$ cat src/rtl/enc8b10b_pkg.sv
// Shared definitions for the multi-lane 8b/10b encoder: K-code constants, block
// disparity classes, the RD- lookup tables for the 5b/6b and 3b/4b sub-blocks,
// the A7 x-sets and the per-lane stage-1 record.
package enc8b10b_pkg;

  // How a sub-block reacts to the running disparity in stage 2.
  //   ClsNeutral: sent as-is, RD unchanged.
  //   ClsAlt:     balanced but has a distinct RD+ form (D.7, D.x.3, some K.x.y); RD unchanged.
  //   ClsFlip:    +/-2 disparity; complemented at RD+, flips RD.
  typedef enum logic [1:0] {
    ClsNeutral = 2'd0,
    ClsAlt     = 2'd1,
    ClsFlip    = 2'd2
  } blk_cls_e;

  localparam logic [7:0] K28_0 = 8'h1C;
  localparam logic [7:0] K28_1 = 8'h3C;
  localparam logic [7:0] K28_2 = 8'h5C;
  localparam logic [7:0] K28_3 = 8'h7C;
  localparam logic [7:0] K28_4 = 8'h9C;
  localparam logic [7:0] K28_5 = 8'hBC;
  localparam logic [7:0] K28_6 = 8'hDC;
  localparam logic [7:0] K28_7 = 8'hFC;
  localparam logic [7:0] K23_7 = 8'hF7;
  localparam logic [7:0] K27_7 = 8'hFB;
  localparam logic [7:0] K29_7 = 8'hFD;
  localparam logic [7:0] K30_7 = 8'hFE;

  typedef struct packed {
    logic [5:0] code;  // abcdei, RD- form
    blk_cls_e   cls;
  } blk6_t;

  typedef struct packed {
    logic [3:0] code;  // fghj, RD- form
    blk_cls_e   cls;
  } blk4_t;

  // Stage-1 record: everything about a byte that does not depend on RD.
  typedef struct packed {
    logic [5:0] code6;
    blk_cls_e   cls6;
    logic [3:0] code4;
    blk_cls_e   cls4;
    logic       a7_m;   // swap P7 for A7 when the 4b block starts at RD-
    logic       a7_p;   // swap P7 for A7 when the 4b block starts at RD+
    logic       k_err;
  } s1_lane_t;

  function automatic blk6_t enc_5b6b(input logic [4:0] x);
    blk6_t r;
    r = '{6'b000000, ClsNeutral};
    unique case (x)
      5'd0:  r = '{6'b100111, ClsFlip};
      5'd1:  r = '{6'b011101, ClsFlip};
      5'd2:  r = '{6'b101101, ClsFlip};
      5'd3:  r = '{6'b110001, ClsNeutral};
      5'd4:  r = '{6'b110101, ClsFlip};
      5'd5:  r = '{6'b101001, ClsNeutral};
      5'd6:  r = '{6'b011001, ClsNeutral};
      5'd7:  r = '{6'b111000, ClsAlt};
      5'd8:  r = '{6'b111001, ClsFlip};
      5'd9:  r = '{6'b100101, ClsNeutral};
      5'd10: r = '{6'b010101, ClsNeutral};
      5'd11: r = '{6'b110100, ClsNeutral};
      5'd12: r = '{6'b001101, ClsNeutral};
      5'd13: r = '{6'b101100, ClsNeutral};
      5'd14: r = '{6'b011100, ClsNeutral};
      5'd15: r = '{6'b010111, ClsFlip};
      5'd16: r = '{6'b011011, ClsFlip};
      5'd17: r = '{6'b100011, ClsNeutral};
      5'd18: r = '{6'b010011, ClsNeutral};
      5'd19: r = '{6'b110010, ClsNeutral};
      5'd20: r = '{6'b001011, ClsNeutral};
      5'd21: r = '{6'b101010, ClsNeutral};
      5'd22: r = '{6'b011010, ClsNeutral};
      5'd23: r = '{6'b111010, ClsFlip};
      5'd24: r = '{6'b110011, ClsFlip};
      5'd25: r = '{6'b100110, ClsNeutral};
      5'd26: r = '{6'b010110, ClsNeutral};
      5'd27: r = '{6'b110110, ClsFlip};
      5'd28: r = '{6'b001110, ClsNeutral};
      5'd29: r = '{6'b101110, ClsFlip};
      5'd30: r = '{6'b011110, ClsFlip};
      5'd31: r = '{6'b101011, ClsFlip};
    endcase
    return r;
  endfunction

  // Data 3b/4b; y=7 returns P7, stage 2 swaps in A7 when flagged.
  function automatic blk4_t enc_3b4b(input logic [2:0] y);
    blk4_t r;
    r = '{4'b0000, ClsNeutral};
    unique case (y)
      3'd0: r = '{4'b1011, ClsFlip};
      3'd1: r = '{4'b1001, ClsNeutral};
      3'd2: r = '{4'b0101, ClsNeutral};
      3'd3: r = '{4'b1100, ClsAlt};
      3'd4: r = '{4'b1101, ClsFlip};
      3'd5: r = '{4'b1010, ClsNeutral};
      3'd6: r = '{4'b0110, ClsNeutral};
      3'd7: r = '{4'b1110, ClsFlip};
    endcase
    return r;
  endfunction

  // K28.y 4b codes; every one has a distinct RD+ form.
  function automatic blk4_t enc_k3b4b(input logic [2:0] y);
    blk4_t r;
    r = '{4'b0000, ClsNeutral};
    unique case (y)
      3'd0: r = '{4'b1011, ClsFlip};
      3'd1: r = '{4'b0110, ClsAlt};
      3'd2: r = '{4'b1010, ClsAlt};
      3'd3: r = '{4'b1100, ClsAlt};
      3'd4: r = '{4'b1101, ClsFlip};
      3'd5: r = '{4'b0101, ClsAlt};
      3'd6: r = '{4'b1001, ClsAlt};
      3'd7: r = '{4'b0111, ClsFlip};
    endcase
    return r;
  endfunction

  function automatic logic in_a7_neg_set(input logic [4:0] x);
    return (x == 5'd17) || (x == 5'd18) || (x == 5'd20);
  endfunction

  function automatic logic in_a7_pos_set(input logic [4:0] x);
    return (x == 5'd11) || (x == 5'd13) || (x == 5'd14);
  endfunction

  function automatic logic is_legal_k(input logic [7:0] b);
    return (b[4:0] == 5'd28) || (b == K23_7) || (b == K27_7) || (b == K29_7) || (b == K30_7);
  endfunction

endpackage

$ cat src/rtl/enc8b10b_lane_s1.sv
// Per-byte, RD-independent 8b/10b lookup (combinational).
// Ports:
//   data_i  byte HGF_EDCBA
//   k_i     control-character flag
//   lane_o  RD- codes, block classes, A7 flags and k_err for this byte
module enc8b10b_lane_s1
  import enc8b10b_pkg::*;
(
  input  logic [7:0] data_i,
  input  logic       k_i,
  output s1_lane_t   lane_o
);

  logic [4:0] x;
  logic [2:0] y;
  logic       legal_k;
  blk6_t      b6;
  blk4_t      b4;
  blk4_t      b4k;

  assign x = data_i[4:0];
  assign y = data_i[7:5];

  always_comb begin
    legal_k = k_i && is_legal_k(data_i);
    b6      = enc_5b6b(x);
    b4      = enc_3b4b(y);
    b4k     = enc_k3b4b(y);

    lane_o       = '0;
    lane_o.code6 = b6.code;
    lane_o.cls6  = b6.cls;
    lane_o.code4 = b4.code;
    lane_o.cls4  = b4.cls;
    // An illegal K still goes out as the matching data character.
    lane_o.k_err = k_i && !legal_k;

    if (legal_k && (x == 5'd28)) begin
      lane_o.code6 = 6'b001111;
      lane_o.cls6  = ClsFlip;
      lane_o.code4 = b4k.code;
      lane_o.cls4  = b4k.cls;
    end else if (legal_k) begin
      // K23/27/29/30.7 share the data 6b code but always take A7.
      lane_o.code4 = 4'b0111;
      lane_o.cls4  = ClsFlip;
    end else if (y == 3'd7) begin
      lane_o.a7_m = in_a7_neg_set(x);
      lane_o.a7_p = in_a7_pos_set(x);
    end
  end

endmodule

$ cat src/rtl/enc8b10b_multi.sv
// Multi-lane 8b/10b encoder, two-stage valid/ready pipeline.
// Stage 1 registers the RD-independent lookup of every lane; stage 2 resolves
// running disparity serially lane 0 -> lane N-1 and registers the 10b symbols.
// Ports:
//   clk, rst_n     clock, asynchronous active-low reset
//   flush_i        synchronous clear of pipeline and RD
//   in_valid_i/in_ready_o, in_data_i (8 bits per lane), in_k_i (per lane)
//   out_valid_o/out_ready_i, out_data_o ({a..j} per lane, a = MSB)
//   out_rd_o       RD after the last lane of out_data_o
//   k_err_o        per-lane illegal-K flag aligned with out_data_o
module enc8b10b_multi
  import enc8b10b_pkg::*;
#(
  parameter int unsigned NUM_BYTES = 2,
  parameter bit          RD_INIT   = 1'b0
) (
  input  logic                    clk,
  input  logic                    rst_n,
  input  logic                    flush_i,
  input  logic                    in_valid_i,
  output logic                    in_ready_o,
  input  logic [8*NUM_BYTES-1:0]  in_data_i,
  input  logic [NUM_BYTES-1:0]    in_k_i,
  output logic                    out_valid_o,
  input  logic                    out_ready_i,
  output logic [10*NUM_BYTES-1:0] out_data_o,
  output logic                    out_rd_o,
  output logic [NUM_BYTES-1:0]    k_err_o
);

  s1_lane_t [NUM_BYTES-1:0] s1_lut;
  s1_lane_t [NUM_BYTES-1:0] s1_q, s1_d;
  logic                     s1_valid_q, s1_valid_d;
  logic                     out_valid_q, out_valid_d;
  logic [10*NUM_BYTES-1:0]  out_data_q, out_data_d;
  logic [NUM_BYTES-1:0]     k_err_q, k_err_d;
  // Internal RD and out_rd always hold the same value, so one register serves both.
  logic                     rd_q, rd_d;

  logic                     s2_adv, s1_adv, s1_load, s2_load;
  logic [10*NUM_BYTES-1:0]  enc_d;
  logic [NUM_BYTES-1:0]     kerr_d;
  logic                     rd_chain;
  logic [10:0]              lane_res;

  for (genvar g = 0; g < NUM_BYTES; g++) begin : g_lane
    enc8b10b_lane_s1 u_lane_s1 (
      .data_i (in_data_i[8*g +: 8]),
      .k_i    (in_k_i[g]),
      .lane_o (s1_lut[g])
    );
  end

  // Returns {rd_out, abcdei, fghj}.
  function automatic logic [10:0] encode_lane(input s1_lane_t l, input logic rd_in);
    logic       rd;
    logic [5:0] c6;
    logic [3:0] c4;
    rd = rd_in;
    c6 = l.code6;
    if (rd && (l.cls6 != ClsNeutral)) c6 = ~c6;
    if (l.cls6 == ClsFlip) rd = ~rd;
    c4 = l.code4;
    if ((rd && l.a7_p) || (!rd && l.a7_m)) c4 = 4'b0111;
    if (rd && (l.cls4 != ClsNeutral)) c4 = ~c4;
    if (l.cls4 == ClsFlip) rd = ~rd;
    return {rd, c6, c4};
  endfunction

  assign s2_adv     = !out_valid_q || out_ready_i;
  assign s1_adv     = !s1_valid_q || s2_adv;
  assign in_ready_o = s1_adv && !flush_i;
  assign s1_load    = in_valid_i && in_ready_o;
  assign s2_load    = s2_adv && s1_valid_q && !flush_i;

  always_comb begin
    rd_chain = rd_q;
    enc_d    = '0;
    kerr_d   = '0;
    lane_res = '0;
    for (int i = 0; i < int'(NUM_BYTES); i++) begin
      lane_res           = encode_lane(s1_q[i], rd_chain);
      enc_d[10*i +: 10]  = lane_res[9:0];
      rd_chain           = lane_res[10];
      kerr_d[i]          = s1_q[i].k_err;
    end
  end

  always_comb begin
    s1_valid_d  = s1_valid_q;
    s1_d        = s1_q;
    out_valid_d = out_valid_q;
    out_data_d  = out_data_q;
    k_err_d     = k_err_q;
    rd_d        = rd_q;
    if (flush_i) begin
      s1_valid_d  = 1'b0;
      out_valid_d = 1'b0;
      k_err_d     = '0;
      rd_d        = RD_INIT;
    end else begin
      if (s1_adv) s1_valid_d = in_valid_i;
      if (s1_load) s1_d = s1_lut;
      if (s2_adv) out_valid_d = s1_valid_q;
      // RD only moves when a word actually enters stage 2.
      if (s2_load) begin
        out_data_d = enc_d;
        k_err_d    = kerr_d;
        rd_d       = rd_chain;
      end
    end
  end

  always_ff @(posedge clk or negedge rst_n) begin
    if (!rst_n) begin
      s1_valid_q  <= 1'b0;
      s1_q        <= '0;
      out_valid_q <= 1'b0;
      out_data_q  <= '0;
      k_err_q     <= '0;
      rd_q        <= RD_INIT;
    end else begin
      s1_valid_q  <= s1_valid_d;
      s1_q        <= s1_d;
      out_valid_q <= out_valid_d;
      out_data_q  <= out_data_d;
      k_err_q     <= k_err_d;
      rd_q        <= rd_d;
    end
  end

  assign out_valid_o = out_valid_q;
  assign out_data_o  = out_data_q;
  assign out_rd_o    = rd_q;
  assign k_err_o     = k_err_q;

endmodule
$ cat config.mk
export PLATFORM = asap7
export DESIGN_NAME = enc8b10b_multi
export DESIGN_NICKNAME = d
export VERILOG_FILES = /design/src/rtl/enc8b10b_pkg.sv /design/src/rtl/enc8b10b_lane_s1.sv /design/src/rtl/enc8b10b_multi.sv
export SDC_FILE = /design/constraint.sdc
export NUM_CORES = 1
export LEC_CHECK = 0
export BUFFER_PORTS_ARGS = -buffer_cell BUFx4_ASAP7_75t_R
export CORE_MARGIN = 1.5
export CORE_UTILIZATION = 54
export CORNER = WC
export DETAILED_ROUTE_END_ITERATION = 7
export PLACE_DENSITY_LB_ADDON = 0.05
export RECOVER_POWER = 50
export SYNTH_ARGS = -nofsm -noshare
export SYNTH_HDL_FRONTEND = slang
export SYNTH_SLANG_ARGS = --single-unit
$ cat constraint.sdc
# times in ps, capacitances in fF
create_clock -name clk -period 410 [get_ports clk]
set_input_delay 41 -clock clk [delete_from_list [all_inputs] [get_ports clk]]
set_output_delay 41 -clock clk [all_outputs]
set_load 0.5 [all_outputs]
==> results of run 1 <==
==> critical path: stages, from the launching register on <==
cell and delay [ps]:
DFFASRHQNx1 111, INVx1 32, AO21x2 45, AO221x1 47
AND4x2 72, XNOR2x2 62, OAI22x1 20
==> cell usage in the layout (no fill, tap or decap), types with 4 or more instances in the layout <==
cell type | netlist | final
BUFx6f | 1 | 4
BUFx4 | 0 | 46
XNOR2x2 | 17 | 17
INVx1 | 70 | 70
OA21x2 | 29 | 29
OAI21x1 | 11 | 11
AOI21x1 | 7 | 7
TIEHIx1 | 1 | 59
MAJx2 | 6 | 6
OA211x2 | 12 | 12
OR4x1 | 13 | 13
AND4x1 | 6 | 6
BUFx2 | 35 | 44
DFFASRHQNx1 | 59 | 59
NAND2x1 | 19 | 19
AO32x1 | 7 | 7
OR3x1 | 17 | 17
AO221x1 | 8 | 8
NOR2x1 | 14 | 14
AO22x1 | 4 | 4
OR2x2 | 5 | 5
AND3x1 | 15 | 14
XOR2x2 | 7 | 7
BUFx3 | 3 | 4
AO21x1 | 59 | 59
AND2x2 | 31 | 31
AND5x1 | 4 | 4
==> logic make-up (layout without fill, tap and decap cells) <==
kind of cell,after synthesis,count (layout)
buffers and inverters,113,179
other,1,59
and+or+nand+nor,129,130
adders and majority gates,6,6
AOI/OAI and AO/OA,147,147
xor gates and xnor gates,24,24
DFF,59,59
==> area by class of cell <==
cell class / instances / area (um^2) / share of cell area
Timing Repair Buffer: 89 / 8.22 / 0.113
Tie cell: 59 / 2.58 / 0.0355
Multi-Input combinational cell: 307 / 32.5 / 0.447
Clock inverter: 3 / 0.233 / 0.00321
Clock buffer: 13 / 1.28 / 0.0176
Inverter: 74 / 3.32 / 0.0457
Sequential cell: 59 / 22.4 / 0.308
Tap cell: 76 / 2.22 / 0.0305
==> flip-flops by register name, indices dropped and copies added, names as in the netlist <==
name / count
kerr_d: 2
s1_valid_q: 1
out_rd_o: 1
out_data_o: 20
out_valid_o: 1
k_err_o: 2
s1_q: 32
==> power groups by stage <==
stage,registers (uW),clock network [uW],logic (uW)
2_1_floorplan,163,0,148
3_3_place_gp,165,0,193
3_5_place_dp,166,0,196
4_1_cts,162,91.2,203
5_1_grt,164,95.6,214
6_report,163,90.2,202
==> path summary, 6_finish.rpt <==
path                       cells past startpoint  startpoint  slack, ps              to
min reg2reg                                    1    s1_q[25]         84        s1_q[25]
max reg2reg                                    6    s1_q[10]        -13        out_rd_o
max                                            6    s1_q[10]        -13        out_rd_o
max in group asynchronous                      3       rst_n        243        s1_q[14]
min in group asynchronous                      3       rst_n         72  out_data_o[16]
min                                            3   in_k_i[0]          6         s1_q[8]
==> layer usage <==
metal	track usage	part of all wire
M6	0	0
M4	0.0171	0.089
M5	0.0300	0.034
M7	0	0
M2	0.208	0.42
M3	0.139	0.45
==> per-stage QoR <==
step                cell area (um^2)  utilization  hold WS (ps)  power, uW
floorplan                       63.6            -          12.8        312
global placement                69.9        0.643          67.5        358
detailed placement              69.9        0.643          67.4        362
CTS                             72.5        0.668         0.762        457
global route                    72.7        0.670         0.470        474
finish                          72.7        0.670          5.70        455
==> repair_timing <==
action                     4_1_cts  5_1_grt
hold buffers                     7        3
resized for setup                3        0
hold endpoints to repair        62        7
setup buffers                    5        0
setup endpoints to repair       11        9
cloned                           1        0
pin swaps                       11        3
==> metrics, run 1 <==
status complete, but fails checks; failing checks slew limit, setup timing; antenna-violating nets left 0; Placed Instances 648; synth cell count leaders INVx1, AO21x1, DFFASRHQNx1; Final WS setup -13.1 ps; gr ovfl total 0; Leak 0.733 uW; CTS max path bufs 2; crit path DAT 482 ps; Yosys reg bits 59; Routed WL 1.17 mm; max-slew violations 60; CTS tree done; switch share 0.318; Hold Vio Cnt, Final 0; Die Y-Extent 13.6 um; vias in the first global route 4099; Final #Nets 622; share of cells above drive strength 1 0.369; Min Clock Period, post-route 423 ps; Synth warnings 1; Worst Path Class, Setup flop to flop; Wirelength per Cell 1.73 um; # fillers 619; Worst setup EP type flop; Initial DRC Count 135; pre-CTS setup slack -28.1 ps; Synth Flop Type DFFASRHQNx1; Cell variety after synth 37; M2 WL 497 um; Final setup viols 9; Max-cap violations 0; Core Area 109 um^2; ys async rst share 1.00; Seq/Total Area, Yosys 0.367; ant diodes 0; via count 4602; simple-gate portion of the synthesized area 0.196; FMAX 2360 MHz; TritonCTS Sinks 59; Worst Tran Pin Value 402 ps; kind of start point of the critical path flop; die footprint 186 um^2; clock power share 0.198; clock latency on the worst-skew pair 94 ps; dpl hpwl 867 um; Mean Syn Cell Area 0.127 um^2; complex-gate fraction of the synthesized area 0.257; largest net degree at the start of global routing 60; Critical Path Fanout Max 6; Placer Congestion 0.564; Layout area overhead 19.3%; I/O pins 48; Internal 310 uW; adder-cell share of the synthesized area 0.0129; Area contributors post-synth DFFASRHQNx1, AO21x1, INVx1; Seq pwr share 0.357; maximum VDD drop 3410 uV; dominant cell by count in the synthesized netlist INVx1; port bufs 47; Starting Density 0.561; H-tree levels 3; max_slew headroom -0.256; post-route insts no fill 680; Detailed Routing Iterations Pass 1 6; GR Util All Layers 0.0798; combinational family with the most area after synthesis compound AO/OA/AOI/OAI gates; clock root cell BUFx2; Max Clock Skew 9.43 ps; first-pass GRT wire length 1.94 mm; DR WL M3 532 um; CTS Buf Count 9; RSZ-0062 raised after global routing yes; row cnt 38; Yosys top cell area share 0.367; P_sw 145 uW; clock slew at reported path FFs 45 ps; routed wl M4 104 um; post-synthesis xor/xnor area fraction 0.0632; logic gate share of total power 0.445; Mapped Area 60.9 um^2; part of the cycle the worst path needs 1.03; final setup TNS -70.6 ps; Power Density 6260 nW/um^2; worst hold path type input port to flop; drc violations 0; Synth Instances 479; WP data required 469 ps; top cell type by total area after synthesis DFFASRHQNx1; vias per cell 6.77; die width 13.6 um
Note: power is estimated with default switching activity, not from simulation.
==> run 2: changes to the inputs <==
SKIP_LAST_GASP = 1   (was unset)
==> run 2 against run 1 <==
Compared with the run above: the flow still finishes with violations (slew limit, setup timing); total power about the same; sequential cell count unchanged; clock power about the same; first-iteration DRC count increased by 5.9%; die area unchanged; fmax about the same; clock-buffer cell count unchanged; routed wire length unchanged; sequential share of layout area unchanged; critical path type unchanged; critical endpoint is now out_data_o[13].
==> metrics, run 2 (synthesis gave the netlist of run 1 again) <==
gr ovfl total 0 (unchanged); DR WL M3 532 um (unchanged); CTS max path bufs 2 (unchanged); worst hold path type input port to flop; Detailed Routing Iterations Pass 1 6 (unchanged); die footprint 186 um^2 (unchanged); part of the cycle the worst path needs 1.03 (about the same); dpl hpwl 867 um (unchanged); Initial DRC Count 143 (+5.9%); P_sw 145 uW (about the same); Internal 310 uW (about the same); I/O pins 48 (unchanged); clock root cell BUFx2; Worst Tran Pin Value 403 ps (+0.660 ps); post-route insts no fill 680 (unchanged); Largest register FFs 32 (unchanged); Layout area overhead 19.3% (unchanged); Leak 0.733 uW (about the same); Wirelength per Cell 1.73 um (unchanged); most common cell after layout, fill and taps aside INVx1; Seq pwr share 0.357 (about the same); Final setup viols 9 (unchanged); H-tree levels 3 (unchanged); clock power share 0.198 (about the same); port bufs 47 (unchanged); clock latency on the worst-skew pair 94 ps (about the same); ant diodes 0 (unchanged); Starting Density 0.561 (unchanged); WP data required 479 ps (+10 ps); maximum VDD drop 3410 uV (about the same); row cnt 38 (unchanged); RSZ-0062 raised after global routing yes; kind of start point of the critical path flop; routed wl M4 103 um (-0.96%); Max-cap violations 0 (unchanged); vias in the first global route 4099 (unchanged); clock slew at reported path FFs 45 ps (about the same); Max Clock Skew 9.53 ps (+0.0995 ps); Hold Vio Cnt, Final 0 (unchanged); CTS tree done; vias per cell 6.78 (+0.24%); largest net degree at the start of global routing 60 (unchanged); TritonCTS Sinks 59 (unchanged); FMAX 2370 MHz (about the same); max_slew headroom -0.258 (-0.00206); switch share 0.318 (about the same); antenna-violating nets left 0 (unchanged); most frequent cells in the layout INVx1, AO21x1, DFFASRHQNx1, TIEHIx1, BUFx4; CTS Buf Count 9 (unchanged); Placed Instances 648 (unchanged); Placer Congestion 0.564 (unchanged); Final #Nets 622 (unchanged); crit path DAT 492 ps (+10 ps); Die Y-Extent 13.6 um (unchanged); Critical Path Fanout Max 6 (unchanged); die width 13.6 um (unchanged); Final WS setup -12.8 ps (+0.312 ps); Core Area 109 um^2 (unchanged); Util after Layout 0.670 (unchanged); first-pass GRT wire length 1.94 mm (about the same); GR Util All Layers 0.0797 (about the same); max-slew violations 60 (unchanged); share of cells above drive strength 1 0.369 (unchanged); failing checks slew limit, setup timing; # fillers 619 (unchanged); Routed WL 1.17 mm (unchanged); logic gate share of total power 0.445 (about the same); Top reg by flops s1_q; top sig layer M5; drc violations 0 (unchanged); via count 4613 (+0.24%); M2 WL 497 um (unchanged); status complete, but fails checks; Worst setup EP type flop; Worst Path Class, Setup flop to flop; Power Density 6260 nW/um^2 (about the same); Min Clock Period, post-route 423 ps (-0.312 ps)
## run 2: cell counts in the layout (fill, tap and decap cells not counted)
Identical to the previous run, type by type.
## run 2: path summary, 6_finish.rpt
path,start,to,slack [ps],cells after the start
setup / recovery,s1_q[10],out_data_o[13],-13,7
hold / removal,in_k_i[0],s1_q[8],6,3
setup reg to reg,s1_q[10],out_data_o[13],-13,7
hold reg to reg,s1_q[25],s1_q[25],84,1
max in group asynchronous,rst_n,s1_q[14],243,3
min in group asynchronous,rst_n,out_data_o[16],72,3
## run 2: layout make-up
type | instances | area, um^2 | share of cell area
clock buffer | 13 | 1.28 | 0.0176
clock inverter | 3 | 0.233 | 0.00321
inverter | 74 | 3.32 | 0.0457
multi-input combinational | 307 | 32.5 | 0.447
sequential | 59 | 22.4 | 0.308
tap | 76 | 2.22 | 0.0305
tie | 59 | 2.58 | 0.0355
timing repair buffer | 89 | 8.22 | 0.113
## run 2: metrics by stage
step                total power [uW]  hold slack, ps  instance area (um^2)  setup WS [ps]  setup TNS, ps
floorplan                        312            12.8                  63.6          -25.5          -82.6
global placement                 358            67.5                  69.9          -16.7          -52.4
detailed placement               362            67.4                  69.9          -28.1           -133
CTS                              457           0.762                  72.5          -10.4          -34.4
global route                     474           0.470                  72.7          -20.4           -140
finish                           455            5.63                  72.7          -12.8          -81.7
## run 2: power groups by stage
stage | Combinational (uW) | Sequential (uW) | Clock (uW)
floorplan | 148 | 163 | 0
global placement | 193 | 165 | 0
detailed placement | 196 | 166 | 0
CTS | 203 | 162 | 91.2
global route | 214 | 164 | 95.6
finish | 202 | 163 | 90.2
## run 2: critical path, cell delays in order (launching register included)
cell and delay (ps):
DFFASRHQNx1 111, BUFx3 41, OA21x2 44, OR4x1 66
AND4x2 46, BUFx3 33, NOR2x1 17, OA31x2 39
## run 2: what timing repair did
item                                    in CTS  in global routing
endpoints found under the setup margin      11                  9
pin swaps                                   10                  7
resized for setup                            2                  1
hold buffers                                 7                  3
cloned                                       1                  0
setup buffers                                5                  0
hold endpoints to repair                    62                  7
## run 2: per-layer routing
metal	GRT usage	vias up
M2	0.208	2489
M7	0	-
M6	0	0
M4	0.0171	37
M3	0.139	279
M5	0.0300	0
M1	-	1808
==> run 3: changes to the inputs <==
SYNTH_HIERARCHICAL = 1   (was unset)
SYNTH_MINIMUM_KEEP_SIZE = 0   (was unset)
==> run 3 against run 2 <==
Compared with the run above: the run still ends with slew limit, setup timing unresolved; first-iteration DRC count shrank 12%; largest power group unchanged; fmax grew 2.1%; via count shrank 2.7%; clock-buffer cell count grew 1.
==> metrics, run 3 <==
Tot Pwr 462 uW (+1.6%); Die Y-Extent 13.8 um (+1.5%); Mapped Area 63.4 um^2 (+3.9%); Cell variety after synth 39 (+5.4%); largest net degree at the start of global routing 60 (unchanged); crit-path leading delay family flip-flops; synth cell count leaders AO21x1, DFFASRHQNx1, INVx1; first-pass GRT wire length 1.88 mm (-2.7%); top cell type by total area after synthesis DFFASRHQNx1; Final #Nets 614 (-1.3%); crit path buf inv count 1 (-1); most common cell after layout, fill and taps aside AO21x1; Detailed Routing Iterations Pass 1 4 (-2); Worst Tran Pin Value 389 ps (-13.2 ps); ys async rst share 1.00 (unchanged); port bufs 47 (unchanged); Yosys top cell area share 0.353 (-0.0139); status complete, but fails checks; crit path DAT 474 ps (-18 ps); Placed Instances 650 (+0.31%); GR Util All Layers 0.0715 (-0.00825); Max-cap violations 0 (unchanged); row cnt 39 (+2.6%); vias in the first global route 3989 (-2.7%); Worst Path Class, Setup flop to flop; Core Area 114 um^2 (+4.7%); vias per cell 6.66 (-1.9%); H-tree levels 3 (unchanged); Mean Syn Cell Area 0.129 um^2 (+1.4%); Leak 0.722 uW (-1.5%); Synth warnings 34 (+33); TritonCTS Sinks 59 (unchanged); dpl hpwl 846 um (-2.3%); WP data required 470 ps (-9 ps); failing checks slew limit, setup timing; most frequent cells in the layout AO21x1, DFFASRHQNx1, TIEHIx1; CTS tree done; Worst setup EP type flop; Routed WL 1.11 mm (-5.8%); Area contributors post-synth DFFASRHQNx1, AO21x1, NOR2x1; CTS max path bufs 2 (unchanged); share of cells above drive strength 1 0.331 (-0.0387); Fin Hold WS 13.2 ps (+7.53 ps); Placer Congestion 0.532 (-5.7%); antenna-violating nets left 0 (unchanged); Util after Layout 0.642 (-0.0273); FMAX 2420 MHz (+2.1%); Max Clock Skew 6.97 ps (-2.56 ps); die width 13.8 um (+1.5%); dominant cell by count in the synthesized netlist AO21x1; part of the cycle the worst path needs 1.01 (-0.0213); Largest register FFs 32 (unchanged); ant diodes 0 (unchanged); post-route insts no fill 674 (-0.88%); gr ovfl total 0 (unchanged); Final setup viols 6 (-3); drc violations 0 (unchanged); clock root cell BUFx4; maximum VDD drop 4200 uV (+23%); Layout area overhead 15.3%; Seq/Total Area, Yosys 0.353 (-0.0139); Top reg by flops s1_q; worst hold path type input port to flop; kind of start point of the critical path flop; clock latency on the worst-skew pair 89 ps (-5 ps); die footprint 191 um^2 (+3.1%); Initial DRC Count 126 (-12%); RSZ-0062 raised after global routing yes; Starting Density 0.557 (-0.00417); max_slew headroom -0.217 (+0.0414); clock slew at reported path FFs 32 ps (-13 ps); Wirelength per Cell 1.64 um (-5.0%); Hold Vio Cnt, Final 0 (unchanged); slowest cell delay on critical path 119 ps (+9 ps); Critical Path Fanout Max 6 (unchanged); via count 4487 (-2.7%); Min Clock Period, post-route 414 ps (-8.75 ps); crit-path cells INVx2 -> AND3x2 -> OR4x1 -> OA211x2 -> XNOR2x1 -> AO21x1; max-slew violations 60 (unchanged); I/O pins 48 (unchanged); CTS Buf Count 9 (unchanged); Synth Instances 491 (+2.5%); Final WS setup -4.06 ps (+8.75 ps); # fillers 645 (+4.2%); Worst path slowest cell DFFASRHQNx1; Yosys reg bits 59 (unchanged); Synth Flop Type DFFASRHQNx1; Power Density 6330 nW/um^2 (+1.1%)
run 3: path summary, 6_finish.rpt:
kind	start	to	slack, ps	depth (start not counted)
min in group asynchronous	rst_n	out_data_o[5]	53	2
worst max-delay path	out_rd_o	out_data_o[15]	-4	6
worst min-delay path	out_ready_i	out_valid_o	13	3
max in group asynchronous	rst_n	s1_q[31]	268	2
worst min register to register	k_err_o[0]	k_err_o[0]	85	1
worst max register to register	out_rd_o	out_data_o[15]	-4	6
run 3: per-layer routing:
layer / track usage / wire length (um) / up-vias
M1: - / - / 1785
M2: 0.186 / 474 / 2433
M3: 0.127 / 503 / 248
M4: 0.0210 / 109 / 21
M5: 0.0178 / 19 / 0
M6: 0 / 0 / 0
M7: 0 / 0 / -
run 3: kinds of logic after synthesis:
group | synth area share
fa+ha+maj | 0.0104
flops | 0.353
simple gates | 0.222
other cells | 0.000690
compound gates | 0.244
buf+inv | 0.0974
xor+xnor | 0.0727
run 3: worst reg2reg max path, stage by stage (launching register included):
cell and delay, ps:
DFFASRHQNx1 119, INVx2 28, AND3x2 57, OR4x1 32, OA211x2 71, XNOR2x1 47
AO21x1 32
run 3: report_power, final:
part	switching (uW)	internal, uW
logic	77.9	113
clock network	46.6	64.6
registers	15.9	143
run 3: area by class of cell:
type	count	area, um^2	share of cell area
inverter	55	2.48	0.0339
tie	59	2.58	0.0353
sequential	59	22.4	0.306
tap	78	2.27	0.0311
multi-input combinational	336	34.8	0.476
clock buffer	14	1.78	0.0244
timing repair buffer	71	6.63	0.0908
clock inverter	2	0.160	0.00220
run 3: repair_timing:
item / CTS / global route
endpoints found under the hold margin: 47 / 2
pin swaps: 1 / 2
resized for setup: 0 / 1
endpoints found under the setup margin: 6 / 11
setup buffers: 0 / 2
hold buffers: 4 / 2
run 3: per-stage QoR:
step	worst slack, ps	cell area, um^2	setup TNS [ps]
after detailed placement	-2.00	70.5	-2.75
after CTS	-2.80	72.8	-7.38
final	-4.06	73.0	-17.6
after floorplan	-3.70	65.9	-3.70
after global placement	8.41	70.5	0
after global routing	-13.2	73.0	-104
